**config.mk**
```make
export PLATFORM = asap7
export DESIGN_NAME = fetch_ctrl_flat
export DESIGN_NICKNAME = d
export VERILOG_FILES = /design/src/rtl/fetch_ctrl_pkg.sv /design/src/rtl/fetch_ctrl_if.sv /design/src/rtl/fetch_ctrl_addr_adder1.sv /design/src/rtl/fetch_ctrl.sv /design/src/flat_wrapper.sv
export SDC_FILE = /design/constraint.sdc
export NUM_CORES = 1
export LEC_CHECK = 0
export ABC_AREA = 1
export BUFFER_PORTS_ARGS = -buffer_cell BUFx3_ASAP7_75t_R
export CAP_MARGIN = 20
export CORE_UTILIZATION = 42
export CORNER = BC
export DETAILED_ROUTE_END_ITERATION = 6
export PLACE_DENSITY = 0.69
export SLEW_MARGIN = 10
export SYNTH_ARGS = -nofsm -noshare
export SYNTH_HDL_FRONTEND = slang
export SYNTH_SLANG_ARGS = --single-unit
export TNS_END_PERCENT = 5
```
**constraint.sdc**
```tcl
# times in ps, capacitances in fF
create_clock -name clk -period 300 [get_ports clk]
set_clock_uncertainty 15 [all_clocks]
set_input_delay 30 -clock clk [delete_from_list [all_inputs] [get_ports clk]]
set_output_delay 30 -clock clk [all_outputs]
set_load 2 [all_outputs]
```
**src/rtl/fetch_ctrl_pkg.sv**
```systemverilog
// Shared widths, FSM state encoding and small address helpers for the
// instruction-fetch controller.
package fetch_ctrl_pkg;

    localparam int WORD_LEN  = 32;
    localparam int ADDR_SIZE = 32;

    typedef enum logic [2:0] {
        ST_IDLE = 3'd0,
        ST_REQ  = 3'd1,
        ST_WAIT = 3'd2,
        ST_HOLD = 3'd3,
        ST_DROP = 3'd4
    } fetch_state_t;

    // Redirect targets are forced onto a word boundary.
    function automatic logic [ADDR_SIZE-1:0] align_pc(input logic [ADDR_SIZE-1:0] pc);
        return pc & ~{{(ADDR_SIZE-2){1'b0}}, 2'b11};
    endfunction

endpackage

```
**src/rtl/fetch_ctrl_if.sv**
```systemverilog
// Instruction-memory request/response and fetch-to-decode handshake bundle.
interface fetch_ctrl_if;
    import fetch_ctrl_pkg::*;

    logic                 imem_req;
    logic [ADDR_SIZE-1:0] imem_addr;
    logic                 imem_gnt;
    logic                 imem_rvalid;
    logic [WORD_LEN-1:0]  imem_rdata;
    logic                 if_valid;
    logic [ADDR_SIZE-1:0] if_pc;
    logic [WORD_LEN-1:0]  if_instr;
    logic                 id_ready;

    modport master (
        output imem_req, imem_addr, if_valid, if_pc, if_instr,
        input  imem_gnt, imem_rvalid, imem_rdata, id_ready
    );

    modport slave (
        input  imem_req, imem_addr, if_valid, if_pc, if_instr,
        output imem_gnt, imem_rvalid, imem_rdata, id_ready
    );

endinterface

```
**src/rtl/fetch_ctrl_addr_adder1.sv**
```systemverilog
// Sequential-PC incrementer: next word address.
module addr_adder1
    import fetch_ctrl_pkg::*;
(
    input  logic [ADDR_SIZE-1:0] a,
    output logic [ADDR_SIZE-1:0] y
);

    assign y = a + 32'd4;

endmodule

```
**src/rtl/fetch_ctrl.sv**
```systemverilog
// Instruction-fetch controller: one outstanding memory request, a one-entry
// holding register towards decode, and redirect handling with stale-response drop.
module fetch_ctrl
    import fetch_ctrl_pkg::*;
#(
    parameter logic [31:0] RESET_VEC = 32'h80000000
)(
    input  logic                 clk,
    input  logic                 reset,
    input  logic [ADDR_SIZE-1:0] pc_cur,
    output logic                 pc_en,
    output logic [ADDR_SIZE-1:0] pc_next,
    input  logic                 redirect,
    input  logic [ADDR_SIZE-1:0] redirect_pc,
    input  logic                 stall,
    output logic [31:0]          fetch_cnt,
    fetch_ctrl_if.master         bus
);

    // RESET_VEC only mirrors the external PC register reset value.
    if (RESET_VEC[1:0] != 2'b00) begin : g_bad_reset_vec
        $error("RESET_VEC must be word aligned");
    end

    fetch_state_t         state_r, state_s;
    logic [ADDR_SIZE-1:0] pc_plus4_s;
    logic [ADDR_SIZE-1:0] if_pc_r;
    logic [WORD_LEN-1:0]  if_instr_r;
    logic [31:0]          fetch_cnt_r;
    logic                 req_s, accept_s, outstanding_s;
    logic                 capture_pc_s, capture_instr_s, count_s;

    addr_adder1 u_pc_add (.a(pc_cur), .y(pc_plus4_s));

    assign req_s    = (state_r == ST_REQ) && !stall;
    assign accept_s = req_s && bus.imem_gnt;
    // A response is still owed if a request was just granted or has not yet returned.
    assign outstanding_s = accept_s
                         || ((state_r == ST_WAIT) && !bus.imem_rvalid)
                         || ((state_r == ST_DROP) && !bus.imem_rvalid);

    assign bus.imem_req  = req_s;
    assign bus.imem_addr = pc_cur;
    assign bus.if_pc     = if_pc_r;
    assign bus.if_instr  = if_instr_r;
    assign fetch_cnt     = fetch_cnt_r;

    // Next-state, PC update and handshake decode.
    always_comb begin
        state_s         = state_r;
        pc_en           = 1'b0;
        pc_next         = {ADDR_SIZE{1'b0}};
        bus.if_valid    = 1'b0;
        capture_pc_s    = 1'b0;
        capture_instr_s = 1'b0;
        count_s         = 1'b0;
        if (redirect) begin
            pc_en   = 1'b1;
            pc_next = align_pc(redirect_pc);
            state_s = outstanding_s ? ST_DROP : ST_REQ;
        end else begin
            case (state_r)
                ST_IDLE: state_s = ST_REQ;
                ST_REQ: begin
                    if (accept_s) begin
                        pc_en        = 1'b1;
                        pc_next      = pc_plus4_s;
                        capture_pc_s = 1'b1;
                        state_s      = ST_WAIT;
                    end else begin
                        state_s = ST_REQ;
                    end
                end
                ST_WAIT: begin
                    if (bus.imem_rvalid) begin
                        capture_instr_s = 1'b1;
                        state_s         = ST_HOLD;
                    end else begin
                        state_s = ST_WAIT;
                    end
                end
                ST_HOLD: begin
                    bus.if_valid = 1'b1;
                    if (bus.id_ready) begin
                        count_s = 1'b1;
                        state_s = ST_REQ;
                    end else begin
                        state_s = ST_HOLD;
                    end
                end
                ST_DROP: begin
                    if (bus.imem_rvalid) begin
                        state_s = ST_REQ;
                    end else begin
                        state_s = ST_DROP;
                    end
                end
                default: state_s = ST_IDLE;
            endcase
        end
    end

    // State register.
    always_ff @(posedge clk or posedge reset) begin
        if (reset) begin
            state_r <= ST_IDLE;
        end else begin
            state_r <= state_s;
        end
    end

    // Presented PC/instruction and transfer counter.
    always_ff @(posedge clk or posedge reset) begin
        if (reset) begin
            if_pc_r     <= {ADDR_SIZE{1'b0}};
            if_instr_r  <= {WORD_LEN{1'b0}};
            fetch_cnt_r <= 32'd0;
        end else begin
            if (capture_pc_s)    if_pc_r     <= pc_cur;
            if (capture_instr_s) if_instr_r  <= bus.imem_rdata;
            if (count_s)         fetch_cnt_r <= fetch_cnt_r + 32'd1;
        end
    end

endmodule

```
**src/flat_wrapper.sv**
```systemverilog
// flat-port wrapper written by rule: the top's interface ports become plain ports
module fetch_ctrl_flat import fetch_ctrl_pkg::*;
#(
    parameter logic [31:0] RESET_VEC = 32'h80000000
)
  (clk, reset, pc_cur, pc_en, pc_next, redirect, redirect_pc, stall, fetch_cnt, bus_imem_req, bus_imem_addr, bus_if_valid, bus_if_pc, bus_if_instr, bus_imem_gnt, bus_imem_rvalid, bus_imem_rdata, bus_id_ready);
  fetch_ctrl_if bus_i ();
  input  logic clk;
  input  logic reset;
  input  logic [ADDR_SIZE-1:0] pc_cur;
  output logic pc_en;
  output logic [ADDR_SIZE-1:0] pc_next;
  input  logic redirect;
  input  logic [ADDR_SIZE-1:0] redirect_pc;
  input  logic stall;
  output logic [31:0] fetch_cnt;
  output wire logic [$bits(bus_i.imem_req)-1:0] bus_imem_req;
  output wire logic [$bits(bus_i.imem_addr)-1:0] bus_imem_addr;
  output wire logic [$bits(bus_i.if_valid)-1:0] bus_if_valid;
  output wire logic [$bits(bus_i.if_pc)-1:0] bus_if_pc;
  output wire logic [$bits(bus_i.if_instr)-1:0] bus_if_instr;
  input wire logic [$bits(bus_i.imem_gnt)-1:0] bus_imem_gnt;
  input wire logic [$bits(bus_i.imem_rvalid)-1:0] bus_imem_rvalid;
  input wire logic [$bits(bus_i.imem_rdata)-1:0] bus_imem_rdata;
  input wire logic [$bits(bus_i.id_ready)-1:0] bus_id_ready;
  assign bus_imem_req = bus_i.imem_req;
  assign bus_imem_addr = bus_i.imem_addr;
  assign bus_if_valid = bus_i.if_valid;
  assign bus_if_pc = bus_i.if_pc;
  assign bus_if_instr = bus_i.if_instr;
  assign bus_i.imem_gnt = bus_imem_gnt;
  assign bus_i.imem_rvalid = bus_imem_rvalid;
  assign bus_i.imem_rdata = bus_imem_rdata;
  assign bus_i.id_ready = bus_id_ready;
  fetch_ctrl #(.RESET_VEC(RESET_VEC)) u_core (.clk(clk), .reset(reset), .pc_cur(pc_cur), .pc_en(pc_en), .pc_next(pc_next), .redirect(redirect), .redirect_pc(redirect_pc), .stall(stall), .fetch_cnt(fetch_cnt), .bus(bus_i));
endmodule
```
==> impl_metrics.json, run 1 <==
{
  "die_y_microns": 17.3,
  "yosysSeqAreaShare_pct": 38.1,
  "synth_fa_ha_area_share_pct": 0,
  "timing_worst_setup_path_type": "reg2out",
  "std_cell_rows": 56,
  "p_leak_uw": 0.0805,
  "crit_arrival_ps": 252,
  "setup_viol": 0,
  "syn_inst": 786,
  "nFillCells": 1289,
  "slowest_delay_ps": 52,
  "required_ps": 255,
  "post_drt_wl_per_cell_microns": 1.71,
  "numCtsBuffers": 9,
  "grt_pass1_vias": 7891,
  "tightestPinTransition_ps": 173,
  "max_cap_viol_count": 0,
  "power.total_uw": 2030,
  "cts_root_buf": "BUFx4",
  "status": "finished, final reports clean",
  "drc": 0,
  "io_buffers": 263,
  "dieWidth_microns": 17.3,
  "ios": 266,
  "die_area_sq_um": 300,
  "synth_top_area_share_pct": 38.1,
  "max-slew-margin-rel_pct": 45.8,
  "clock_latency_ps": 53,
  "first_pass_iters": 3,
  "critPathTopFamily": "simple AND/OR/NAND/NOR gates",
  "synthesis.area_sq_um": 98.6,
  "crit_slowest_cell": "DFFASRHQNx1",
  "grtUsageTotal_pct": 9.57,
  "hold_violations": 0,
  "nets": 1365,
  "synth_compound_area_share_pct": 13.5,
  "grt_max_degree": 100,
  "synthTopCellsByCount": "INVx1 (147), NAND2x1 (129), DFFASRHQNx1 (99)",
  "grt_overflow": 0,
  "path_max_fanout": 37,
  "first_iter_violations": 109,
  "cts_buffer_depth": 2,
  "synth.area.top_cells": "DFFASRHQNx1 (38%), NAND2x1 (11%), NOR2x1 (7.5%)",
  "synth-async-reset-ratio_pct": 100,
  "cp_cell_sequence": "NAND2x2, NOR3x2, NAND3x2, BUFx10, NOR2x1, AOI21x1, OAI21x1, BUFx3",
  "wl_m4_microns": 281,
  "via_per_inst": 5.78,
  "synth_area_leader_cell": "DFFASRHQNx1",
  "cellPowerDensity_nw_per_um2": 14600,
  "peakVddDrop_uv": 6500,
  "initial_core_util_pct": 42.7,
  "syn_avg_cell_area_sq_um": 0.125,
  "synthSimpleGateAreaFrac_pct": 33.2,
  "ys_seq_elements": 99,
  "place_hpwl_microns": 1760,
  "vias": 7970,
  "period_share_pct": 99.1,
  "clkTransAtPathRegs_ps": 27,
  "rsz0062_at_grt": "true",
  "routed_wl_microns": 2360,
  "period_needed_ps": 297,
  "htree_levels": 3,
  "cp.buffers_inverters": 2,
  "wl_m3_microns": 1120,
  "place.gp.congestion": 0.559,
  "cp-start-kind": "flop",
  "antenna_left": 0,
  "fmax_mhz": 3360,
  "synth-main-ff-cell": "DFFASRHQNx1",
  "synth_comb_area_leader": "simple AND/OR/NAND/NOR gates",
  "drive_above_1_share_pct": 45.5,
  "m2_length_microns": 854,
  "cts_tree": "built",
  "core_area_sq_um": 231,
  "area_delta_synth_final_pct": 41.4,
  "synth_cell_type_count": 36,
  "synth_warnings": 1,
  "yosys.area_share.xor_xnor_pct": 4.11,
  "hp-class": "in2async",
  "synth_most_common_cell": "INVx1",
  "grt_pass1_wl_microns": 3760,
  "top_layer": "M5",
  "critPathCaptureType": "primary output",
  "maxSlewViolCount": 0,
  "cts_sinks": 99,
  "diodes": 0,
  "setup-tns-final_ps": 0
}
-- report_power, final --
part | switching (uW) | leakage (uW) | total, uW | internal [uW]
Sequential | 88.6 | 0.0116 | 753 | 664
Combinational | 431 | 0.0676 | 978 | 547
Clock | 206 | 0.00136 | 303 | 96.7
Total | 726 | 0.0805 | 2030 | 1310
-- worst reg2reg max path: cells and delay by family (launching register included) --
family / cells / stage delay (ps)
AO/OA/AOI/OAI: 1 / 17
flip-flops: 1 / 53
AND/OR/NAND/NOR: 3 / 84
buffers and inverters: 4 / 78
-- layout make-up --
class	count	area [sq um]	area share [%]
multi-input cells	481	50.1	35.9
flip-flops and latches	99	37.5	26.9
repair buffers	420	34.9	25.0
inverters	152	6.78	4.86
clock inverters	7	1.62	1.16
clock buffers	9	0.919	0.659
well taps	112	3.27	2.34
tie cells	99	4.33	3.11
-- logic make-up after synthesis --
logic type                Yosys count
DFF                                99
buffers and inverters             205
xor gates and xnor gates           25
other                               1
AOI/OAI and AO/OA                 128
and+or+nand+nor                   328
-- placed cells by master (no fill, tap or decap), drive strengths merged, types with 5 or more instances in the layout --
| cell type | instances |
|---|---|
| NAND2 | 135 |
| OAI21 | 18 |
| OR2 | 7 |
| OA21 | 39 |
| NOR3 | 11 |
| NAND3 | 12 |
| AND4 | 8 |
| TIEHI | 99 |
| NOR2 | 94 |
| BUF | 429 |
| AO21 | 43 |
| AND2 | 44 |
| DFFASRHQN | 99 |
| AOI21 | 14 |
| INV | 155 |
| OR4 | 5 |
| AO32 | 7 |
| XOR2 | 25 |
| AND3 | 10 |
-- path summary, 6_finish.rpt --
check                                      from                      to  slack (ps)  cells past startpoint
max                           u_core.state_r[2]             pc_next[14]           3                      8
min                                       reset    u_core.fetch_cnt[22]         0.2                      4
max reg2reg                   u_core.state_r[1]  u_core.bus.if_instr[0]          41                      8
min reg2reg                u_core.fetch_cnt[31]    u_core.fetch_cnt[31]          27                      1
max in group asynchronous                 reset    u_core.bus.if_pc[11]         219                      4
min in group clk                      pc_cur[4]     u_core.bus.if_pc[4]           4                      5
-- sequential cells by signal, indices dropped and copies added, names as in the netlist --
signal               flops
u_core.bus.if_instr     32
u_core.bus.if_pc        32
u_core.fetch_cnt        32
u_core.state_r           3
-- metrics by stage --
step / std cells / utilization (%) / hold WS (ps) / instance area [sq um] / setup WS (ps)
3_5_place_dp: 1212 / 54.4 / 27.1 / 126 / 46.9
6_report: 1379 / 60.3 / 0.242 / 139 / 2.68
3_3_place_gp: 1212 / 54.4 / 26.5 / 126 / 46.8
4_1_cts: 1378 / 60.2 / 1.28 / 139 / 4.88
2_1_floorplan: 884 / - / 17.9 / 103 / 73.4
5_1_grt: 1379 / 60.3 / 1.09 / 139 / -2.32
-- what timing repair did --
| item | CTS | global route |
|---|---|---|
| endpoints found under the setup margin | 26 | 7 |
| gates resized for setup | 1 | 2 |
| endpoints found under the hold margin | 126 | 0 |
| hold buffers | 148 | 0 |
| setup buffers | 2 | 1 |
| pin swaps | 0 | 0 |
-- metal layers --
layer | vias up | global-route usage [%]
M1 | 3212 | -
M2 | 4158 | 20.3
M3 | 459 | 19.2
M4 | 141 | 4.77
M5 | 0 | 2.82
M6 | 0 | 0
M7 | - | 0
No activity file was read; power rests on OpenSTA's default activity.
==> inputs of run 2 (changes only) <==
--- a/config.mk
+++ b/config.mk
@@ -7,7 +7,6 @@
 export LEC_CHECK = 0
 export ABC_AREA = 1
 export BUFFER_PORTS_ARGS = -buffer_cell BUFx3_ASAP7_75t_R
-export CAP_MARGIN = 20
 export CORE_UTILIZATION = 42
 export CORNER = BC
 export DETAILED_ROUTE_END_ITERATION = 6
@@ -15,5 +14,7 @@
 export SLEW_MARGIN = 10
 export SYNTH_ARGS = -nofsm -noshare
 export SYNTH_HDL_FRONTEND = slang
+export SYNTH_HIERARCHICAL = 1
+export SYNTH_MINIMUM_KEEP_SIZE = 0
 export SYNTH_SLANG_ARGS = --single-unit
 export TNS_END_PERCENT = 5
==> run 2 against run 1 <==
Against the previous run:
- area after synthesis is 0.77% higher
- die area is 0.67% higher
- sequential share of layout area is 0.52 points lower
- cell area is 2.0% higher
- core utilization is 0.98 points higher
- synthesized cell count is 0.38% higher
- sequential power is 6.5% lower
- via count is 3.1% higher
- critical path depth stayed put
==> impl_metrics.json, run 2 <==
{
  "post_drt_wl_per_cell_microns": 1.77,
  "synth_top_area_share_pct": 37.8,
  "synthTopCellsByCount": "INVx1 (146), NAND2x1 (131), NOR2x1 (118)",
  "synth-async-reset-ratio_pct": 100,
  "path_max_fanout": 26,
  "syn_inst": 789,
  "synth_area_leader_cell": "DFFASRHQNx1",
  "max_cap_viol_count": 0,
  "htree_levels": 3,
  "worst_r2r_endpoint": "u_core/bus.if_instr[22]",
  "design_area_sq_um": 142,
  "cts_sinks": 99,
  "first_pass_iters": 3,
  "core_area_sq_um": 232,
  "required_ps": 255,
  "wl_m3_microns": 1210,
  "area_delta_synth_final_pct": 43.1,
  "antenna_left": 0,
  "ios": 266,
  "maxSlewViolCount": 0,
  "rr_worst_depth": 8,
  "final_cell_mix": "BUFx3 (273), BUFx2 (178), INVx1 (145)",
  "std_cell_rows": 56,
  "synth.area.top_cells": "DFFASRHQNx1 (38%), NAND2x1 (12%), NOR2x1 (10%)",
  "setup_viol": 0,
  "ys_seq_elements": 99,
  "hold_violations": 0,
  "place.gp.congestion": 0.562,
  "grt_pass1_wl_microns": 3930,
  "grt_pass1_vias": 8013,
  "die_y_microns": 17.4,
  "yosysSeqAreaShare_pct": 37.8,
  "reg2reg_from": "u_core/state_r[1]",
  "p_leak_uw": 0.0818,
  "hold_start": "pc_cur[18]",
  "dieWidth_microns": 17.4,
  "via_per_inst": 5.81,
  "holdPathEnd": "u_core/bus.if_pc[18]",
  "first_iter_violations": 205,
  "cts_buffer_depth": 2,
  "nets": 1400,
  "critPathTopFamily": "simple AND/OR/NAND/NOR gates",
  "synthesis.area_sq_um": 99.3,
  "status": "finished, final reports clean",
  "r2r_setup_slack_ps": 25,
  "cp_cell_sequence": "NAND2x1, NOR2x1, AND2x4, NAND2x2, NOR2x2, BUFx6f, AO22x2, BUFx3",
  "clock_latency_ps": 51,
  "synth_warnings": 34,
  "grt_max_degree": 65,
  "power.total_uw": 1830,
  "cp.buffers_inverters": 2,
  "synth_cell_type_count": 28,
  "layout_commonest_cell": "BUFx3",
  "peakVddDrop_uv": 5100,
  "syn_avg_cell_area_sq_um": 0.126,
  "cellPowerDensity_nw_per_um2": 12800,
  "initial_core_util_pct": 42.8,
  "numCtsBuffers": 9,
  "cp-start-kind": "flop",
  "vias": 8220,
  "io_buffers": 263,
  "crit_arrival_ps": 249,
  "hp-class": "in2reg",
  "clkTransAtPathRegs_ps": 25,
  "synth_most_common_cell": "INVx1",
  "cts_tree": "built",
  "timing_worst_setup_path_type": "reg2out",
  "max-slew-margin-rel_pct": 49.8,
  "cts_root_buf": "BUFx4",
  "diodes": 0,
  "slowest_delay_ps": 48,
  "grtUsageTotal_pct": 10.0,
  "grt_overflow": 0,
  "die_area_sq_um": 302,
  "whs_path_depth": 4,
  "place_hpwl_microns": 1860,
  "rsz0062_at_grt": "true",
  "crit_slowest_cell": "DFFASRHQNx1",
  "routed_wl_microns": 2510,
  "synth-main-ff-cell": "DFFASRHQNx1",
  "fmax_mhz": 3410,
  "drive_above_1_share_pct": 46.1,
  "m2_length_microns": 910,
  "critPathCaptureType": "primary output",
  "drc": 0,
  "period_needed_ps": 294,
  "wl_m4_microns": 290,
  "place_area_sq_um": 126,
  "period_share_pct": 97.9,
  "tightestPinTransition_ps": 161
}
run 2: cell types whose count changed after synthesis, sizes merged, moves of 8 or more:
cell   previous run  this run
AO22              2        30
AND2             44        20
NOR2             94       127
OAI21            18         8
XNOR2             0        11
XOR2             25        33
run 2: layer usage:
layer  share of wire (%)  GRT usage, %  up-vias
M6                     0             0        0
M5                   3.8          2.43        0
M2                    36          21.7     4345
M3                    48          20.3      488
M7                     0             0        -
M4                    12          4.63      129
M1                     -             -     3258
run 2: area by class of cell:
type                       count  area, sq um
sequential                    99         37.5
multi-input combinational    483         50.6
timing repair buffer         455         37.6
inverter                     150         6.63
tie                           99         4.33
fill                        1322         89.7
clock inverter                 7         1.33
clock buffer                   9        0.919
tap                          112         3.27
run 2: worst reg2reg max path: cells and delay by family (launching register included):
kind	cells	stage delay, ps
DFF	1	48
AOI/OAI and AO/OA	1	19
buffers and inverters	4	66
and+or+nand+nor	3	115
run 2: repair_timing:
action,CTS,global route
endpoints found under the setup margin,31,29
pin swaps,0,6
hold buffers,175,3
endpoints found under the hold margin,98,3
setup buffers,4,1
gates resized for setup,1,4
run 2: kinds of logic after synthesis:
logic type                Yosys count  synth area share, %
other                               1               0.0440
buffers and inverters             206                 11.3
and+or+nand+nor                   318                 30.5
DFF                                99                 37.8
xor gates and xnor gates           44                 7.21
AOI/OAI and AO/OA                 121                 13.2
run 2: power breakdown:
part | switching (uW) | total, uW | internal [uW] | leakage (uW)
combinational | 351 | 832 | 481 | 0.0688
sequential | 102 | 704 | 603 | 0.0118
clock | 198 | 290 | 91.7 | 0.00123
run 2: worst max path at each step:
stage / slack [ps] / to / from / depth (start not counted)
2_1_floorplan: 73 / u_core/bus.if_instr[0] / reset / 1
4_1_cts: 4 / pc_next[26] / u_core/state_r[2] / 8
3_3_place_gp: 44 / pc_next[26] / u_core/state_r[2] / 8
6_report: 6 / pc_next[24] / u_core/state_r[1] / 8
3_5_place_dp: 44 / pc_next[26] / u_core/state_r[2] / 8
5_1_grt: -4 / pc_next[30] / u_core/state_r[1] / 8
run 2: through the flow:
stage | hold WS [ps] | util (%) | setup WS [ps] | setup TNS [ps] | cells
2_1_floorplan | 17.9 | - | 73.4 | 0 | 887
3_3_place_gp | 30.5 | 54.5 | 44.2 | 0 | 1215
3_5_place_dp | 30.6 | 54.5 | 43.9 | 0 | 1215
4_1_cts | 0.0333 | 61.1 | 3.55 | 0 | 1410
5_1_grt | 0.956 | 61.3 | -3.63 | -52.8 | 1414
6_report | 3.13 | 61.3 | 6.34 | 0 | 1414
==> inputs of run 3 (changes only) <==
--- a/config.mk
+++ b/config.mk
@@ -10,7 +10,8 @@
 export CORE_UTILIZATION = 42
 export CORNER = BC
 export DETAILED_ROUTE_END_ITERATION = 6
-export PLACE_DENSITY = 0.69
+export PLACE_DENSITY = 0.67
+export SKIP_LAST_GASP = 1
 export SLEW_MARGIN = 10
 export SYNTH_ARGS = -nofsm -noshare
 export SYNTH_HDL_FRONTEND = slang
==> run 3 against run 2 <==
Against the previous run:
- the flow now finishes with violations (setup timing)
- cell area barely moved
- total power grew 1.0%
- flip-flop and latch count unchanged
- hold slack worse by 0.87 ps
- global-route usage about the same
- die area is the same
==> impl_metrics.json, run 3 (synthesized netlist as in run 2, its figures left out) <==
{
  "critPathTopFamily": "simple AND/OR/NAND/NOR gates",
  "fmax_mhz": 3270,
  "post_drt_wl_per_cell_microns": 1.75,
  "cts_buffer_depth": 2,
  "slowest_delay_ps": 48,
  "peakVddDrop_uv": 5080,
  "layout_commonest_cell": "BUFx3",
  "dieWidth_microns": 17.4,
  "cts_tree": "built",
  "crit_slowest_cell": "DFFASRHQNx1",
  "grt_overflow": 0,
  "path_max_fanout": 54,
  "drc": 0,
  "violations": "setup timing",
  "cp_cell_sequence": "NAND2x1, NOR2x1, AND2x4, NAND2x2, NOR2x2, BUFx12f, AO22x2, BUFx3",
  "wl_m3_microns": 1180,
  "initial_core_util_pct": 42.8,
  "hp-class": "in2reg",
  "period_needed_ps": 305,
  "die_area_sq_um": 302,
  "drive_above_1_share_pct": 46.0,
  "diodes": 0,
  "holdWs_ps": 2.26,
  "htree_levels": 3,
  "nets": 1401,
  "place_hpwl_microns": 1820,
  "maxSlewViolCount": 0,
  "ios": 266,
  "cp-start-kind": "flop",
  "via_per_inst": 5.79,
  "cts_root_buf": "BUFx4",
  "die_y_microns": 17.4,
  "hold_violations": 0,
  "rsz0062_at_grt": "true",
  "final_cell_mix": "BUFx3 (268), BUFx2 (184), INVx1 (145)",
  "max-slew-margin-rel_pct": 63.8,
  "timing_worst_setup_path_type": "reg2out",
  "clock_latency_ps": 51,
  "numCtsBuffers": 9,
  "power.total_uw": 1850,
  "status": "finished with violations",
  "routed_wl_microns": 2480,
  "place.gp.congestion": 0.565,
  "first_pass_iters": 4,
  "std_cell_rows": 56,
  "cellPowerDensity_nw_per_um2": 13000,
  "vias": 8192,
  "crit_arrival_ps": 260,
  "max_cap_viol_count": 0,
  "setup_viol": 11,
  "first_iter_violations": 163,
  "critPathCaptureType": "primary output",
  "area_delta_synth_final_pct": 43.2,
  "tightestPinTransition_ps": 116,
  "grt_max_degree": 65,
  "m2_length_microns": 935,
  "pre_cts_ws_ps": 44.9,
  "io_buffers": 263,
  "grt_pass1_vias": 7987,
  "design_area_sq_um": 142,
  "period_share_pct": 102,
  "wl_m4_microns": 262,
  "cp.buffers_inverters": 2,
  "setup-tns-final_ps": -39.1,
  "layout_setup_ws_ps": -5.39,
  "required_ps": 255,
  "p_leak_uw": 0.0817,
  "grtUsageTotal_pct": 9.98,
  "core_area_sq_um": 232,
  "cts_sinks": 99,
  "grt_pass1_wl_microns": 3930,
  "place_area_sq_um": 126,
  "antenna_left": 0,
  "clkTransAtPathRegs_ps": 26
}
run 3: per-stage QoR:
stage	utilization [%]	cells
detailed placement	54.4	1212
finish	61.3	1415
CTS	61.1	1410
global route	61.3	1415
floorplan	-	887
global placement	54.4	1212
run 3: repair_timing:
item / CTS / global route
endpoints found under the hold margin: 166 / 4
endpoints found under the setup margin: 32 / 30
hold buffers: 180 / 4
gates resized for setup: 1 / 2
setup buffers: 2 / 1
pin swaps: 0 / 2
run 3: tightest hold or removal path, cell delays in order:
cell and delay (ps):
BUFx2 11, BUFx3 15, BUFx2 14, AO21x1 14
run 3: path summary, 6_finish.rpt:
| kind | startpoint | to | slack, ps | cells past startpoint |
|---|---|---|---|---|
| min in group asynchronous | reset | u_core/bus.if_instr[25] | 6 | 5 |
| max in group asynchronous | reset | u_core/bus.if_pc[16] | 230 | 5 |
| min | pc_cur[7] | u_core/bus.if_pc[7] | 2 | 4 |
| max | u_core/state_r[1] | pc_next[18] | -5 | 8 |
| max reg2reg | u_core/state_r[2] | u_core/fetch_cnt[28] | 39 | 10 |
| min reg2reg | u_core/fetch_cnt[20] | u_core/fetch_cnt[20] | 34 | 1 |
run 3: area by class of cell:
type	count	area (sq um)
multi-input cells	483	50.5
clock buffers	9	0.919
clock inverters	7	1.44
fillers	1299	89.7
repair buffers	456	37.6
tie cells	99	4.33
inverters	150	6.63
well taps	112	3.27
flip-flops and latches	99	37.5
run 3: per-layer routing:
layer | up-vias | share of wire, % | track usage, %
M1 | 3261 | - | -
M2 | 4318 | 38 | 22.0
M3 | 473 | 47 | 19.8
M4 | 138 | 11 | 4.09
M5 | 2 | 4.2 | 3.05
M6 | 0 | 0 | 0
M7 | - | 0 | 0
run 3: where the power goes:
group	total, uW	internal, uW	switching (uW)
sequential	703	603	100
combinational	841	488	353
clock	302	96.1	206
total	1850	1190	659
